**config.mk**
```make
export PLATFORM = ihp-sg13g2
export DESIGN_NAME = hazard_ctrl
export DESIGN_NICKNAME = d
export VERILOG_FILES = /design/src/rtl/pipe_pkg.sv /design/src/rtl/fwd_sel.sv /design/src/rtl/hazard_ctrl.sv
export SDC_FILE = /design/constraint.sdc
export NUM_CORES = 1
export LEC_CHECK = 0
export BUFFER_PORTS_ARGS = -buffer_cell sg13g2_buf_2
export CAP_MARGIN = 20
export CORE_ASPECT_RATIO = 1.1
export CORE_UTILIZATION = 40
export CTS_BUF_LIST = sg13g2_buf_16
export CTS_CLUSTER_DIAMETER = 40
export DETAILED_ROUTE_END_ITERATION = 16
export GPL_ROUTABILITY_DRIVEN = 0
export PLACE_DENSITY_LB_ADDON = 0.12
export SLEW_MARGIN = 20
export SYNTH_ARGS = -nofsm -noshare
export SYNTH_HDL_FRONTEND = slang
export SYNTH_SLANG_ARGS = --single-unit
```
**constraint.sdc**
```tcl
create_clock -name clk -period 2.45 [get_ports clk]
set_clock_uncertainty 0.15 [all_clocks]
set_input_delay 0.1225 -clock clk [delete_from_list [all_inputs] [get_ports clk]]
set_output_delay 0.1225 -clock clk [all_outputs]
set_load 0.1 [all_outputs]
```
**src/rtl/pipe_pkg.sv**
```systemverilog
// Shared pipeline-control types: hazard FSM states and forwarding-mux selects.
package pipe_pkg;

  typedef enum logic [1:0] {
    RUN    = 2'd0,
    DRAIN  = 2'd1,
    HALTED = 2'd2
  } ctrl_state_t;

  localparam logic [1:0] FWD_RF  = 2'b00;
  localparam logic [1:0] FWD_WB  = 2'b01;
  localparam logic [1:0] FWD_MEM = 2'b10;

endpackage

```
**src/rtl/fwd_sel.sv**
```systemverilog
// Single-operand forwarding comparator; the memory stage outranks writeback.
module fwd_sel
  import pipe_pkg::*;
(
  input  logic [4:0] raE,
  input  logic [4:0] rdM,
  input  logic [4:0] rdW,
  input  logic       reg_writeM,
  input  logic       reg_writeW,
  output logic [1:0] fwd
);

  always_comb begin
    fwd = FWD_RF;
    if (reg_writeM && (rdM != 5'd0) && (rdM == raE)) begin
      fwd = FWD_MEM;
    end else if (reg_writeW && (rdW != 5'd0) && (rdW == raE)) begin
      fwd = FWD_WB;
    end
  end

endmodule

```
**src/rtl/hazard_ctrl.sv**
```systemverilog
// Five-stage pipeline control: forwarding selects, stall/flush enables,
// halt sequencing (run -> drain -> halted) and saturating perf counters.
module hazard_ctrl
  import pipe_pkg::*;
#(
  parameter int unsigned CNT_W = 32
) (
  input  logic             clk,
  input  logic             reset,
  input  logic [4:0]       ra1D,
  input  logic [4:0]       ra2D,
  input  logic [4:0]       ra1E,
  input  logic [4:0]       ra2E,
  input  logic [4:0]       rdE,
  input  logic [4:0]       rdM,
  input  logic [4:0]       rdW,
  input  logic             mem_to_regE,
  input  logic             reg_writeM,
  input  logic             reg_writeW,
  input  logic             pc_srcE,
  input  logic             jumpE,
  input  logic             hltE,
  input  logic             hltW,
  input  logic             mem_reqM,
  input  logic             mem_readyM,
  output logic             stallF,
  output logic             stallD,
  output logic             stallE,
  output logic             stallM,
  output logic             flushD,
  output logic             flushE,
  output logic             flushW,
  output logic [1:0]       forwardAE,
  output logic [1:0]       forwardBE,
  output logic             halted,
  output logic [CNT_W-1:0] stall_cnt,
  output logic [CNT_W-1:0] redir_cnt
);

  localparam logic [CNT_W-1:0] CNT_ONE = {{(CNT_W-1){1'b0}}, 1'b1};

  ctrl_state_t      state_q, state_d;
  logic [CNT_W-1:0] stall_cnt_q, stall_cnt_d;
  logic [CNT_W-1:0] redir_cnt_q, redir_cnt_d;

  logic       mem_wait, lduse, redir;
  logic       sF, sD, sE, sM, fD, fE, fW;
  logic [1:0] fwd_a, fwd_b;

  fwd_sel u_fwd_a (
    .raE        (ra1E),
    .rdM        (rdM),
    .rdW        (rdW),
    .reg_writeM (reg_writeM),
    .reg_writeW (reg_writeW),
    .fwd        (fwd_a)
  );

  fwd_sel u_fwd_b (
    .raE        (ra2E),
    .rdM        (rdM),
    .rdW        (rdW),
    .reg_writeM (reg_writeM),
    .reg_writeW (reg_writeW),
    .fwd        (fwd_b)
  );

  assign mem_wait = mem_reqM && !mem_readyM;
  assign lduse    = mem_to_regE && (rdE != 5'd0) && ((rdE == ra1D) || (rdE == ra2D));
  assign redir    = pc_srcE || jumpE;

  // Next state and raw enables are computed without reset; reset is applied
  // only at the output mux so it never feeds a flop's data path.
  always_comb begin
    state_d = state_q;
    sF = 1'b0; sD = 1'b0; sE = 1'b0; sM = 1'b0;
    fD = 1'b0; fE = 1'b0; fW = 1'b0;
    case (state_q)
      RUN: begin
        if (mem_wait) begin
          sF = 1'b1; sD = 1'b1; sE = 1'b1; sM = 1'b1; fW = 1'b1;
        end else if (lduse) begin
          sF = 1'b1; sD = 1'b1; fE = 1'b1;
        end else if (redir) begin
          fD = 1'b1; fE = 1'b1;
        end
        if (hltE && !mem_wait && !redir) state_d = DRAIN;
      end
      DRAIN: begin
        sF = 1'b1; fD = 1'b1; fE = 1'b1;
        if (mem_wait) begin
          sD = 1'b1; sE = 1'b1; sM = 1'b1; fW = 1'b1;
        end
        if (hltW) state_d = HALTED;
      end
      HALTED: begin
        sF = 1'b1; sD = 1'b1; sE = 1'b1; sM = 1'b1;
        fD = 1'b1; fE = 1'b1; fW = 1'b1;
      end
      default: state_d = RUN;
    endcase
  end

  always_comb begin
    if (reset) begin
      stallF = 1'b0; stallD = 1'b0; stallE = 1'b0; stallM = 1'b0;
      flushD = 1'b1; flushE = 1'b1; flushW = 1'b1;
      forwardAE = FWD_RF;
      forwardBE = FWD_RF;
    end else begin
      stallF = sF; stallD = sD; stallE = sE; stallM = sM;
      flushD = fD; flushE = fE; flushW = fW;
      forwardAE = fwd_a;
      forwardBE = fwd_b;
    end
  end

  always_comb begin
    stall_cnt_d = stall_cnt_q;
    redir_cnt_d = redir_cnt_q;
    if ((state_q == RUN) && (mem_wait || lduse) && (stall_cnt_q != '1)) begin
      stall_cnt_d = stall_cnt_q + CNT_ONE;
    end
    if ((state_q == RUN) && redir && !mem_wait && (redir_cnt_q != '1)) begin
      redir_cnt_d = redir_cnt_q + CNT_ONE;
    end
  end

  always_ff @(posedge clk or posedge reset) begin
    if (reset) begin
      state_q     <= RUN;
      stall_cnt_q <= '0;
      redir_cnt_q <= '0;
    end else begin
      state_q     <= state_d;
      stall_cnt_q <= stall_cnt_d;
      redir_cnt_q <= redir_cnt_d;
    end
  end

  assign halted    = (state_q == HALTED);
  assign stall_cnt = stall_cnt_q;
  assign redir_cnt = redir_cnt_q;

endmodule
```
**ihp-sg13g2_excerpts/config.mk**
```make
# Some lines of ihp-sg13g2/config.mk
# The design's config.mk overrides what is set with ?=.
export DONT_USE_CELLS += \
sg13g2_lgcp_1 \
sg13g2_sighold \
sg13g2_slgcp_1 \
sg13g2_dfrbp_2
export IO_PLACER_V ?= Metal2
export IO_PLACER_H ?= Metal3
export MIN_ROUTING_LAYER    ?= Metal2
export MAX_ROUTING_LAYER    ?= Metal5
```
**ihp-sg13g2_excerpts/tech.lef**
```lef
# Some lines of ihp-sg13g2/lef/sg13g2_tech.lef
LAYER Metal2
  TYPE ROUTING ;
  DIRECTION VERTICAL ;
  PITCH 0.48 ;
  WIDTH 0.20 ;
END Metal2
LAYER Metal3
  TYPE ROUTING ;
  DIRECTION HORIZONTAL ;
  PITCH 0.42 ;
  WIDTH 0.20 ;
END Metal3
LAYER Metal4
  TYPE ROUTING ;
  DIRECTION VERTICAL ;
  PITCH 0.48 ;
  WIDTH 0.20 ;
END Metal4
LAYER Metal5
  TYPE ROUTING ;
  DIRECTION HORIZONTAL ;
  PITCH 0.42 ;
  WIDTH 0.20 ;
END Metal5
# Some lines of ihp-sg13g2/lef/sg13g2_stdcell.lef
SITE CoreSite
  CLASS CORE ;
  SIZE 0.48 BY 3.78 ;
END CoreSite
```
**ihp-sg13g2_excerpts/setRC.tcl**
```tcl
# Some lines of ihp-sg13g2/setRC.tcl
# kohm/um and pF/um, for estimates until the routed wires are extracted.
set_layer_rc -layer Metal2 -resistance 2.53519E-03 -capacitance 1.69121E-04
set_layer_rc -layer Metal3 -resistance 1.54329E-03 -capacitance 1.82832E-04
set_layer_rc -layer Metal4 -resistance 6.31424E-04 -capacitance 1.66454E-04
set_layer_rc -layer Metal5 -resistance 6.84051E-04 -capacitance 8.57431E-05
set_wire_rc -signal -resistance 2.07259E-03 -capacitance 1.73072E-04
set_wire_rc -clock -resistance 2.48603E-03 -capacitance 1.44812E-04
```
**ihp-sg13g2_excerpts/cells.lib**
```liberty
/* Parts of the Liberty data used for synthesis and timing (excerpt, values as in the source). It
   holds, for a selection of cell families, the type with the most instances after synthesis of run
   1. It also covers part of the worst setup path after synthesis of run 1. Delay tables are given
   for some arcs of that path, cut to the rows and columns near its slews and loads. Further tables
   are examples, with their first few index points only. Everything else is left out. */
/* ihp-sg13g2/lib/sg13g2_stdcell_typ_1p20V_25C.lib */
library (sg13g2_stdcell_typ_1p20V_25C) {
  delay_model : table_lookup;
  capacitive_load_unit (1,pf);
  leakage_power_unit : "1pW";
  time_unit : "1ns";
  voltage_unit : "1V";
  input_threshold_pct_fall : 50;
  input_threshold_pct_rise : 50;
  nom_temperature : 25;
  nom_voltage : 1.2;
  output_threshold_pct_fall : 50;
  output_threshold_pct_rise : 50;
  slew_lower_threshold_pct_fall : 20;
  slew_lower_threshold_pct_rise : 20;
  slew_upper_threshold_pct_fall : 80;
  slew_upper_threshold_pct_rise : 80;
  operating_conditions (sg13g2_stdcell_typ_1p20V_25C) {
    process : 1;
    temperature : 25;
    voltage : 1.2;
  }
  power_lut_template (POWER_7x7ds1) {
    variable_1 : input_transition_time;
    variable_2 : total_output_net_capacitance;
  }
  lu_table_template (TIMING_DELAY_7x7ds1) {
    variable_1 : input_net_transition;
    variable_2 : total_output_net_capacitance;
  }
  power_lut_template (passive_POWER_7x1ds1) {
    variable_1 : input_transition_time;
  }
  cell (sg13g2_a21oi_1) {
    area : 9.072;
    cell_leakage_power : 114.477;
    pin (Y) {
      direction : "output";
      function : "!((A1*A2)+B1)";
      max_capacitance : 0.3;
    }
    pin (A1) {
      direction : "input";
      capacitance : 0.00301392;
      rise_capacitance : 0.00298592;
      fall_capacitance : 0.00304192;
    }
    pin (A2) {
      direction : "input";
      capacitance : 0.00304949;
      rise_capacitance : 0.00309582;
      fall_capacitance : 0.00300316;
    }
    pin (B1) {
      direction : "input";
      capacitance : 0.00287829;
      rise_capacitance : 0.0029488;
      fall_capacitance : 0.00280779;
    }
  }
  cell (sg13g2_dfrbpq_1) {
    area : 48.9888;
    cell_leakage_power : 510.516;
    pin (Q) {
      direction : "output";
      function : "IQ";
      max_capacitance : 0.3;
    }
    pin (CLK) {
      direction : "input";
      capacitance : 0.00276968;
      rise_capacitance : 0.00296935;
      fall_capacitance : 0.00253673;
      internal_power () {
        rise_power (passive_POWER_7x1ds1) {
          index_1 ("0.0186, 0.0966, 0.174");
          values ( \
            "0.0110468, 0.0106605, 0.0106869" \
          );
        }
      }
    }
    pin (D) {
      direction : "input";
      capacitance : 0.00141962;
      rise_capacitance : 0.00140953;
      fall_capacitance : 0.00142972;
    }
    pin (RESET_B) {
      direction : "input";
      capacitance : 0.00508666;
      rise_capacitance : 0.00509659;
      fall_capacitance : 0.00507838;
    }
    ff (IQ,IQN) {
      clear : "RESET_B'";
      clocked_on : "CLK";
      next_state : "D";
    }
  }
  cell (sg13g2_inv_1) {
    area : 5.4432;
    pin (Y) {
      direction : "output";
      function : "!(A)";
      max_capacitance : 0.3;
      timing () {
        related_pin : "A";
        timing_sense : negative_unate;
        timing_type : combinational;
        cell_rise (TIMING_DELAY_7x7ds1) {
          index_1 ("0.0186, 0.0966");
          index_2 ("0.108, 0.18, 0.3");
          values ( \
            "0.318905, 0.518173, 0.849492", \
            "0.363448, 0.563548, 0.894211" \
          );
        }
      }
    }
    pin (A) {
      direction : "input";
      capacitance : 0.00286745;
      rise_capacitance : 0.0029192;
      fall_capacitance : 0.00281571;
    }
  }
  cell (sg13g2_nand3_1) {
    area : 9.072;
    pin (Y) {
      direction : "output";
      function : "!(A*B*C)";
      max_capacitance : 0.3;
      timing () {
        related_pin : "B";
        timing_sense : negative_unate;
        timing_type : combinational;
        cell_fall (TIMING_DELAY_7x7ds1) {
          index_1 ("0.6408, 1.263, 2.5074");
          index_2 ("0.001, 0.0234");
          values ( \
            "0.151558, 0.395689", \
            "0.19783, 0.52577", \
            "0.268195, 0.709684" \
          );
        }
      }
    }
    pin (A) {
      direction : "input";
      capacitance : 0.00287977;
      rise_capacitance : 0.00291574;
      fall_capacitance : 0.0028438;
    }
    pin (B) {
      direction : "input";
      capacitance : 0.00300949;
      rise_capacitance : 0.00311491;
      fall_capacitance : 0.00290407;
    }
    pin (C) {
      direction : "input";
      capacitance : 0.00297917;
      rise_capacitance : 0.00310025;
      fall_capacitance : 0.00285809;
    }
  }
  cell (sg13g2_nand4_1) {
    area : 10.8864;
    cell_leakage_power : 91.5718;
    pin (Y) {
      direction : "output";
      function : "!(A*B*C*D)";
      max_capacitance : 0.3;
    }
    pin (A) {
      direction : "input";
      capacitance : 0.00287103;
      rise_capacitance : 0.00290247;
      fall_capacitance : 0.00283958;
    }
    pin (B) {
      direction : "input";
      capacitance : 0.00301034;
      rise_capacitance : 0.00310698;
      fall_capacitance : 0.00291369;
    }
    pin (C) {
      direction : "input";
      capacitance : 0.00302907;
      rise_capacitance : 0.00313842;
      fall_capacitance : 0.00291972;
    }
    pin (D) {
      direction : "input";
      capacitance : 0.00299934;
      rise_capacitance : 0.00312127;
      fall_capacitance : 0.00287742;
    }
  }
  cell (sg13g2_nor2_1) {
    area : 7.2576;
    cell_leakage_power : 82.9235;
    pin (Y) {
      direction : "output";
      function : "!(A+B)";
      max_capacitance : 0.3;
    }
    pin (A) {
      direction : "input";
      capacitance : 0.00304068;
      rise_capacitance : 0.00301218;
      fall_capacitance : 0.00306918;
    }
    pin (B) {
      direction : "input";
      capacitance : 0.00291906;
      rise_capacitance : 0.00299277;
      fall_capacitance : 0.00284534;
    }
  }
  cell (sg13g2_nor4_1) {
    area : 10.8864;
    pin (Y) {
      direction : "output";
      function : "!(A+B+C+D)";
      max_capacitance : 0.3;
      timing () {
        related_pin : "D";
        timing_sense : negative_unate;
        timing_type : combinational;
        cell_rise (TIMING_DELAY_7x7ds1) {
          index_1 ("0.0186, 0.0966");
          index_2 ("0.0648, 0.108");
          values ( \
            "0.827121, 1.33399", \
            "0.854404, 1.36177" \
          );
        }
      }
    }
    pin (A) {
      direction : "input";
      capacitance : 0.00298675;
      rise_capacitance : 0.0029524;
      fall_capacitance : 0.00302109;
    }
    pin (B) {
      direction : "input";
      capacitance : 0.003003;
      rise_capacitance : 0.00299387;
      fall_capacitance : 0.00301212;
    }
    pin (C) {
      direction : "input";
      capacitance : 0.00297233;
      rise_capacitance : 0.00298617;
      fall_capacitance : 0.00295848;
    }
    pin (D) {
      direction : "input";
      capacitance : 0.00283259;
      rise_capacitance : 0.00292446;
      fall_capacitance : 0.00274073;
    }
  }
  cell (sg13g2_or4_1) {
    area : 14.5152;
    pin (X) {
      direction : "output";
      function : "(A+B+C+D)";
      max_capacitance : 0.3;
      timing () {
        related_pin : "A";
        timing_sense : positive_unate;
        timing_type : combinational;
        cell_fall (TIMING_DELAY_7x7ds1) {
          index_1 ("0.0966, 0.174, 0.3294, 0.6408");
          index_2 ("0.001, 0.0234, 0.039");
          values ( \
            "0.21251, 0.299456, 0.341238", \
            "0.231399, 0.318971, 0.360401", \
            "0.259576, 0.349301, 0.391453", \
            "0.297874, 0.392412, 0.436033" \
          );
        }
      }
    }
    pin (A) {
      direction : "input";
      capacitance : 0.00258785;
      rise_capacitance : 0.00260102;
      fall_capacitance : 0.00257468;
    }
    pin (B) {
      direction : "input";
      capacitance : 0.00249715;
      rise_capacitance : 0.00253225;
      fall_capacitance : 0.00246206;
    }
    pin (C) {
      direction : "input";
      capacitance : 0.00246439;
      rise_capacitance : 0.00251537;
      fall_capacitance : 0.00241342;
    }
    pin (D) {
      direction : "input";
      capacitance : 0.00238229;
      rise_capacitance : 0.00248657;
      fall_capacitance : 0.00227801;
    }
  }
  cell (sg13g2_xnor2_1) {
    area : 14.5152;
    cell_leakage_power : 194.767;
    pin (Y) {
      direction : "output";
      function : "!(A^B)";
      max_capacitance : 0.3;
      internal_power () {
        related_pin : "B";
        rise_power (POWER_7x7ds1) {
          index_1 ("0.0186, 0.0966, 0.174");
          index_2 ("0.001, 0.0234, 0.039");
          values ( \
            "0.00795466, 0.0079216, 0.00774113", \
            "0.00761747, 0.00777512, 0.00773681", \
            "0.00762305, 0.00778906, 0.00773407" \
          );
        }
      }
    }
    pin (A) {
      direction : "input";
      capacitance : 0.00562179;
      rise_capacitance : 0.00565498;
      fall_capacitance : 0.0055886;
    }
    pin (B) {
      direction : "input";
      capacitance : 0.00508831;
      rise_capacitance : 0.00510961;
      fall_capacitance : 0.00506701;
    }
  }
}
```
# Cells and area after synthesis of run 1, for the excerpt's cell types
[synth_cells_by_type]
columns = ["cell_type", "n", "total_area_um2"]
rows = [
  ["dfrbpq_1", 66, 3233.3],
  ["xnor2_1", 53, 769.3],
  ["nand4_1", 34, 370.1],
  ["nand3_1", 25, 226.8],
  ["nor2_1", 14, 101.6],
  ["a21oi_1", 11, 99.8],
  ["inv_1", 11, 59.9],
  ["nor4_1", 6, 65.3],
  ["or4_1", 4, 58.1],
  ["other types (24)", 131, 1515.0],
  ["total", 355, 6499.1],
]

# Worst setup path after synthesis of run 1, arc by arc
# Ideal clock, no wire load.
[synth_launch]
kind = "input to output"
input_arrival_ns = 0.1225
[synth_path_arcs]
columns = ["cell_type", "pins", "edges", "in_slew_ns", "load_pF", "arc_delay_ns"]
rows = [
  ["inv_1", "A -> Y", "fall -> rise", 0.0000, 0.3475, 0.9700],
  ["nand3_1", "B -> Y", "rise -> fall", 1.4024, 0.0052, 0.2688],
  ["or4_1", "A -> X", "fall -> fall", 0.2210, 0.0027, 0.2468],
  ["nor4_1", "D -> Y", "fall -> rise", 0.0425, 0.1000, 1.2486],
]
[synth_capture]
t_arrival_ns = 2.8567
required_ns = 2.1775
slack_ns = -0.6792

==> flow_summary.ini, run 1 <==
[clock_tree]
cts_resized = 0
cts_sinks = 66
cts-htree-levels = 4
clk_pin_slew_ns = 0.02
tritoncts = done
hold_buffers = 2
clockRootBuffer = buf_16
cts.repair_timing.setup_buffer_count = 0
clock_latency_ns = 0.21
cts_buffer_depth = 2
numCtsBuffers = 17

[global_routing]
grt_max_degree = 17
grt-ovfl-total = 0
grt_pass1_vias = 3106
grt_antenna_before_repair = 0
grt_pass1_wl_mm = 20.9
grt_usage_pct = 7.09

[sta]
slew_viol_final = 0
tightest_slew_ns = 0.300
period_share_pct = 70.0
hold_ws_ns = 0.0247
hold_violations = 0
tns_ns = 0
drv_fanout = 1
setup_viol = 0
setup_slack_ns = 0.735
relSlewSlack_pct = 88.0
fmax_ghz = 0.583
post-route-min-period_ns = 1.72
rsz0062_at_grt = no

[status]
violations = fanout limit
outcome = finished with violations

[critical_path]
crit_fanout = 5
start_kind = flop
crit_arrival_ns = 1.66
crit_type = flop to flop
worst_setup_path_end_kind = flop
cp.required_ns = 2.39

[logic_synthesis]
yosysWarnings = 1
synth_nets = 401
netlist_instances = 355
synthesis.area_um2 = 6500
synth_seq_cells = 66
yosysUniqueCellTypes = 33
avgSynthCellArea_um2 = 18.3
ys_seq_area_share_pct = 49.7

[pwr]
p_comb_share_pct = 4.9
seqPwrFrac_pct = 48.6
netSwitchingFraction_pct = 16.3
ir_worst_vdd_v = 0.00483
p_leak_uw = 0.495
clockPowerShare_pct = 46.5
total_power_uw = 3020
p_int_uw = 2530
p_per_area_nw_per_um2 = 354
switchingPower_uw = 492

[floorplan]
coreArea_um2 = 15500
die_h_um = 169
rows = 34
ioPinCount = 122
tap_cells = 0
die_x_um = 157
die_area_um2 = 26400
initial_core_util_pct = 41.8

[detailed_routing]
vias = 2889
drtIter0Drc = 152
via_per_inst = 5.59
firstDrtPassIters = 4
detail-route-antenna-nets = 0
post_drt_wl_per_cell_um = 25.9
routed_wl_mm = 13.4
drt_drc_violations_left = 0

[place]
place_hpwl_mm = 10.8
pre_cts_slack_ns = 0.734
port_buffers = 121

[cells_and_area]
final_layout_size_suffix_gt1_share_pct = 29.8
register_area_um2 = 3230
area_growth_pct = 31.4
fillers = 855
nets = 551
multi_input_area_um2 = 3160
antenna_cells = 0

[min_path]
worstHoldPathType = primary input to flop

[flow_run]
max_cap_viol_count = 0
## path summary, 6_finish.rpt
| kind | slack [ns] | end | cells past startpoint | from |
|---|---|---|---|---|
| min in group asynchronous | 0.31 | stall_cnt[17] | 3 | reset |
| max in group asynchronous | 1.31 | stall_cnt[2] | 5 | reset |
| worst min-delay path | 0.02 | state_q[0] | 4 | pc_srcE |
| worst max-delay path | 0.73 | redir_cnt[25] | 6 | redir_cnt[9] |
| worst max register to register | 0.73 | redir_cnt[25] | 6 | redir_cnt[9] |
| worst min register to register | 0.14 | stall_cnt[24] | 1 | stall_cnt[24] |
## layout by cell type, fill, tap and decap left out, drive strengths merged, types with 9 or more instances in the layout
cell / n
buf: 152
dfrbpq: 66
xnor2: 53
xor2: 35
nand4: 34
inv: 26
nand3: 25
nand2: 21
nor2: 16
nor3: 15
a21oi: 11
and2: 9
## routing by layer
metal   wire length (um)  vias to the layer above  track usage, %
Metal1                 -                     1614               -
Metal5                 0                        -               0
Metal3              5240                       22            10.1
Metal2              8100                     1253            19.2
Metal4                78                        0               0
## critical path, stage by stage, from the launching register on
cell and delay [ns]:
dfrbpq_1 0.23, nand3_1 0.19, nor4_1 0.27, nand4_1 0.31, nor2_2 0.17, nand4_1 0.16, xnor2_1 0.11
## final cells by class
class	instances	area share, %
clock buffers	17	9.03
repair buffers	137	14.4
inverters	12	0.807
flip-flops and latches	66	37.9
multi-input cells	271	37.0
clock inverters	14	0.892
## cells by family after synthesis
logic type | after synthesis | synth area share [%]
buffers and inverters | 18 | 1.98
flip-flops | 66 | 49.7
XOR/XNOR | 88 | 19.7
AND/OR/NAND/NOR | 159 | 24.9
multiplexers | 1 | 0.279
AO/OA/AOI/OAI | 23 | 3.43
## power groups by stage
stage | Combinational (uW) | Sequential [uW] | Clock [uW]
finish | 148 | 1470 | 1410
CTS | 150 | 1470 | 1430
global placement | 145 | 1480 | 0
floorplan | 63.5 | 1500 | 0
global route | 160 | 1470 | 1480
detailed placement | 147 | 1480 | 0
## Yosys cell counts (all sizes together)
cell    number  area share [%]
nor4         8             1.7
mux2         1            0.28
and4         6             1.3
inv         12             1.0
a22oi        1            0.17
buf          6            0.95
and2         9             1.3
xnor2       53              12
nand2b       6            0.84
and3         5            0.98
nor2b        5            0.75
a221oi       1            0.22
a21oi       11             1.5
nand3       25             3.5
nor3        15             2.9
xor2        35             7.8
nor2        16             1.9
or3          2            0.39
nand4       34             5.7
or4          4            0.89
nand3b       1            0.20
nand2       21             2.3
a21o         2            0.39
or2          2            0.28
o21ai        8             1.1
dfrbpq      66              50
## state kept, by name, indices dropped and copies added (netlist names)
signal and cells:
stall_cnt 32, redir_cnt 32, state_q 2
## metrics by stage
stage	cells	util (%)	cell area (um^2)
CTS	517	54.9	8540
floorplan	355	-	6520
global route	517	54.9	8540
global placement	484	49.3	7660
finish	517	54.9	8540
detailed placement	484	49.3	7660
Power figures use the tool's default switching activity.
==> inputs of run 2 (changes only) <==
==> constraint.sdc (replaced) <==
create_clock -name clk -period 1.8 [get_ports clk]
set_clock_uncertainty 0.15 [all_clocks]
set_input_delay 0.09 -clock clk [delete_from_list [all_inputs] [get_ports clk]]
set_output_delay 0.09 -clock clk [all_outputs]
set_load 0.1 [all_outputs]
==> flow_summary.ini, run 2 (synthesis gave the netlist of run 1 again) <==
[status]
outcome = finished with violations
violations = fanout limit

[sta]
tightest_slew_ns = 0.269
post-route-min-period_ns = 1.62
drv_fanout = 1
fmax_ghz = 0.618
setup_viol = 0
tns_ns = 0
relSlewSlack_pct = 89.3
slew_viol_final = 0
period_share_pct = 89.9
rsz0062_at_grt = no
hold_violations = 0
hold_ws_ns = 0.0131

[critical_path]
cp_cell_sequence = nand4_1 -> nor3_2 -> inv_2 -> nor4_2 -> and4_1 -> mux2_1
worst_setup_path_end_kind = flop
rr_endpoint = stall_cnt[30]
crit_type = flop to flop
crit_end = stall_cnt[30]
crit_slowest_cell = nand4_1
worst-r2r-cell-count = 6
critPathMaxStageDelay_ns = 0.26
cp.required_ns = 1.74
crit_fanout = 4
r2r-start = stall_cnt[7]
crit_cells = 6
start_kind = flop
crit_arrival_ns = 1.56
critPathLaunch = stall_cnt[7]
r2r_slack_ns = 0.18
path_buf_inv = 1
cp_top_family = simple AND/OR/NAND/NOR gates

[floorplan]
die_x_um = 157
rows = 34
tap_cells = 0
die_h_um = 169
ioPinCount = 122
die_area_um2 = 26400
coreArea_um2 = 15500
initial_core_util_pct = 41.8

[pwr]
p_leak_uw = 0.488
total_power_uw = 4130
p_int_uw = 3450
netSwitchingFraction_pct = 16.5
p_comb_share_pct = 4.9
p_per_area_nw_per_um2 = 477
clockPowerShare_pct = 46.6
seqPwrFrac_pct = 48.4
switchingPower_uw = 680
ir_worst_vdd_v = 0.00727

[global_routing]
grt_pass1_wl_mm = 21.3
grt_max_degree = 17
grt-ovfl-total = 0
grt_pass1_vias = 3182
grt_usage_pct = 7.17
grt_antenna_before_repair = 0

[cells_and_area]
final_core_util_pct = 55.7
area_growth_pct = 33.2
most-common-layout-cells = 121 x buf_2, 53 x xnor2_1, 49 x dfrbpq_1
layout_commonest_cell = buf_2
antenna_cells = 0
nets = 559
stdcell_area_um2 = 8650
final_layout_size_suffix_gt1_share_pct = 32.7

[clock_tree]
clock_latency_ns = 0.21
tritoncts = done
clockRootBuffer = buf_16
cts_buffer_depth = 2
cts_resized = 0
cts_sinks = 66
clk_pin_slew_ns = 0.02
numCtsBuffers = 17
cts-htree-levels = 4
cts.repair_timing.setup_buffer_count = 0

[place]
port_buffers = 121
placed_area_um2 = 7750
place_hpwl_mm = 11.1

[detailed_routing]
drtIter0Drc = 128
detail-route-antenna-nets = 0
drt_drc_violations_left = 0
post_drt_wl_per_cell_um = 25.8
routed_wl_mm = 13.6
firstDrtPassIters = 4
vias = 2970
via_per_inst = 5.65

[min_path]
worstHoldPathType = primary input to asynchronous set/reset pin

[flow_run]
max_cap_viol_count = 0
run 2: changes by cell type in the layout (fill, tap and decap cells not counted), sizes merged:
| cell | before | now |
|---|---|---|
| buf | 152 | 159 |
| dlygate4sd3 | 2 | 3 |
| inv | 26 | 27 |
run 2: area by class of cell:
type                            count  area (um^2)
Sequential cell                    66         3260
Clock inverter                     15         81.6
Fill cell                         854         6890
Multi-Input combinational cell    271         3160
Inverter                           12         72.6
Clock buffer                       17          771
Timing Repair Buffer              145         1310
run 2: worst min-delay path by stage:
stage | start | to
global route | reset | redir_cnt[7]
detailed placement | stall_cnt[6] | stall_cnt[6]
finish | reset | redir_cnt[7]
global placement | redir_cnt[3] | redir_cnt[3]
floorplan | hltW | state_q[1]
CTS | reset | redir_cnt[7]
run 2: repair_timing:
item	CTS	global route
endpoints found under the hold margin	2	0
endpoints found under the setup margin	0	0
hold buffers	3	0
run 2: stage by stage:
step,worst slack (ns),std cells
final,0.182,526
after global routing,0.0227,526
after CTS,0.175,526
after detailed placement,0.199,491
after global placement,0.211,491
after floorplan,0.00259,355
run 2: power by group through the flow:
stage	logic [uW]	registers, uW	clock network [uW]
after global routing	218	2000	2030
after global placement	199	2020	0
after detailed placement	202	2020	0
after CTS	206	2000	1960
final	204	2000	1930
after floorplan	86.7	2050	0
run 2: layer usage:
| metal | vias up | wire length, um | GRT usage, % | part of all wire [%] |
|---|---|---|---|---|
| Metal1 | 1633 | - | - | - |
| Metal2 | 1308 | 7950 | 19.0 | 58 |
| Metal3 | 29 | 5490 | 10.5 | 40 |
| Metal4 | 0 | 147 | 0 | 1.1 |
| Metal5 | - | 0 | 0 | 0 |
==> inputs of run 3 (changes only) <==
--- a/config.mk
+++ b/config.mk
@@ -17,4 +17,5 @@
 export SLEW_MARGIN = 20
 export SYNTH_ARGS = -nofsm -noshare
 export SYNTH_HDL_FRONTEND = slang
+export SYNTH_HIERARCHICAL = 1
 export SYNTH_SLANG_ARGS = --single-unit
==> flow_summary.ini, run 3 <==
[status]
outcome = finished with violations
violations = fanout limit

[global_routing]
grt-ovfl-total = 0
grt_max_degree = 17
grt_usage_pct = 7.20
grt_pass1_vias = 3418
grt_pass1_wl_mm = 21.9
grt_antenna_before_repair = 0

[clock_tree]
hold_buffers = 3
cts-htree-levels = 4
cts_sinks = 66
numCtsBuffers = 17
clock_latency_ns = 0.21
clk_pin_slew_ns = 0.02
cts.repair_timing.setup_buffer_count = 0
cts_buffer_depth = 2
tritoncts = done
clockRootBuffer = buf_16
cts_resized = 0

[floorplan]
die_area_um2 = 27000
die_h_um = 170
ioPinCount = 122
tap_cells = 0
die_x_um = 158
rows = 35
initial_core_util_pct = 41.1
coreArea_um2 = 16300

[logic_synthesis]
synthDominantCellAreaShare_pct = 48.4
synth_area_leaders = dfrbpq_1 48%, xnor2_1 11%, xor2_1 6.1%
synth_nets = 434
synth_seq_cells = 66
yosysWarnings = 5
avgSynthCellArea_um2 = 17.2
synth_comb_area_leader = simple AND/OR/NAND/NOR gates
synth_mux_area_share_pct = 0.544
synth.most_common_cell = dfrbpq_1
synthesis.area_um2 = 6680
ys_seq_area_share_pct = 48.4
netlist_instances = 388
yosys.area.top_type = dfrbpq_1
synth-main-ff-cell = dfrbpq_1
yosysUniqueCellTypes = 29
synth-xor-area-share_pct = 16.7
netlist_top_cells_count = 66 x dfrbpq_1, 49 x xnor2_1, 28 x xor2_1
synth-simple-area-share_pct = 27.4
synth-compound-area-share_pct = 4.24

[critical_path]
worst_setup_path_end_kind = primary output
crit_slowest_cell = buf_2
crit_type = flop to primary output
cp_cell_sequence = buf_1 -> or2_1 -> buf_1 -> nor3_1 -> buf_1 -> nor2_1 -> o21ai_1 -> buf_2
crit_arrival_ns = 1.40
critPathMaxStageDelay_ns = 0.24
crit_cells = 8
r2r_slack_ns = 0.17
crit_fanout = 8
crit_top_cell = buf_1
cp.required_ns = 1.56
path_buf_inv = 4
cp_top_family = buffers and inverters
start_kind = flop
worst-r2r-cell-count = 7

[sta]
slew_viol_final = 0
tns_ns = 0
fmax_ghz = 0.611
post-route-min-period_ns = 1.64
relSlewSlack_pct = 84.8
rsz0062_at_grt = no
drv_fanout = 1
setup_viol = 0
hold_violations = 0
tightest_slew_ns = 0.382
period_share_pct = 91.0

[pwr]
p_leak_uw = 0.513
clockPowerShare_pct = 36.4
ir_worst_vdd_v = 0.00804
p_comb_share_pct = 20.9
netSwitchingFraction_pct = 28.2
p_int_uw = 3830
switchingPower_uw = 1510
seqPwrFrac_pct = 42.7
p_per_area_nw_per_um2 = 601

[detailed_routing]
vias = 3159
firstDrtPassIters = 4
post_drt_wl_per_cell_um = 24.8
detail-route-antenna-nets = 0
drtIter0Drc = 137
via_per_inst = 5.61
routed_wl_mm = 13.9
drt_drc_violations_left = 0

[place]
placed_area_um2 = 7990
port_buffers = 121
place_hpwl_mm = 11.0

[cells_and_area]
stdcell_area_um2 = 8880
area_growth_pct = 33.1
final_core_util_pct = 54.6
final_layout_size_suffix_gt1_share_pct = 32.0
most-common-layout-cells = 122 x buf_2, 49 x xnor2_1, 39 x dfrbpq_1
antenna_cells = 0
layout_commonest_cell = buf_2
nets = 597

[flow_run]
max_cap_viol_count = 0

[min_path]
worstHoldPathType = primary input to asynchronous set/reset pin
## run 3: cell types whose count changed in the layout (fill, tap and decap cells not counted), sizes merged, moves of 3 or more
cell	previous run	this run
and3	5	9
and4	6	12
nor3	15	18
a21oi	11	19
xnor2	53	49
nor2	16	23
nand4	34	23
nand2	21	25
and2	9	25
nor4	8	5
or4	4	1
o21ai	8	11
buf	159	171
xor2	35	28
## run 3: cell families after synthesis
logic type | after synthesis
AND/OR/NAND/NOR | 185
AO/OA/AOI/OAI | 31
flip-flops | 66
multiplexers | 2
XOR/XNOR | 77
buffers and inverters | 27
## run 3: layout make-up
class                   count  area [um^2]
clock buffers              17          771
multi-input cells         295         3270
inverters                  14         78.0
repair buffers            157         1400
fillers                   937         7370
flip-flops and latches     66         3280
clock inverters            14         76.2
## run 3: path summary, 6_finish.rpt
path | to | from
worst min register to register | redir_cnt[18] | redir_cnt[18]
worst max-delay path | flushE | state_q[0]
min in group clk | redir_cnt[18] | redir_cnt[18]
worst max register to register | stall_cnt[24] | stall_cnt[0]
max in group asynchronous | stall_cnt[0] | reset
worst min-delay path | redir_cnt[0] | reset
## run 3: through the flow
stage | setup WS [ns] | hold WS (ns) | total power, uW | instances
3_3_place_gp | 0.188 | 0.120 | 3400 | 529
2_1_floorplan | -0.388 | 0.0529 | 3130 | 388
4_1_cts | 0.128 | 0.000439 | 5380 | 563
5_1_grt | 0.0172 | 0.00535 | 5520 | 563
6_report | 0.162 | 0.00609 | 5340 | 563
3_5_place_dp | 0.190 | 0.123 | 3420 | 529
## run 3: metal layers
metal / global-route usage (%) / wire length [um]
Metal5: 0 / 0
Metal3: 11.5 / 6160
Metal2: 18.0 / 7720
Metal4: 0 / 54
## run 3: power groups by stage
| stage | Combinational [uW] | Sequential (uW) | Clock (uW) |
|---|---|---|---|
| 2_1_floorplan | 416 | 2710 | 0 |
| 6_report | 1120 | 2280 | 1940 |
| 3_3_place_gp | 1110 | 2290 | 0 |
| 4_1_cts | 1130 | 2280 | 1970 |
| 3_5_place_dp | 1120 | 2290 | 0 |
| 5_1_grt | 1180 | 2300 | 2040 |
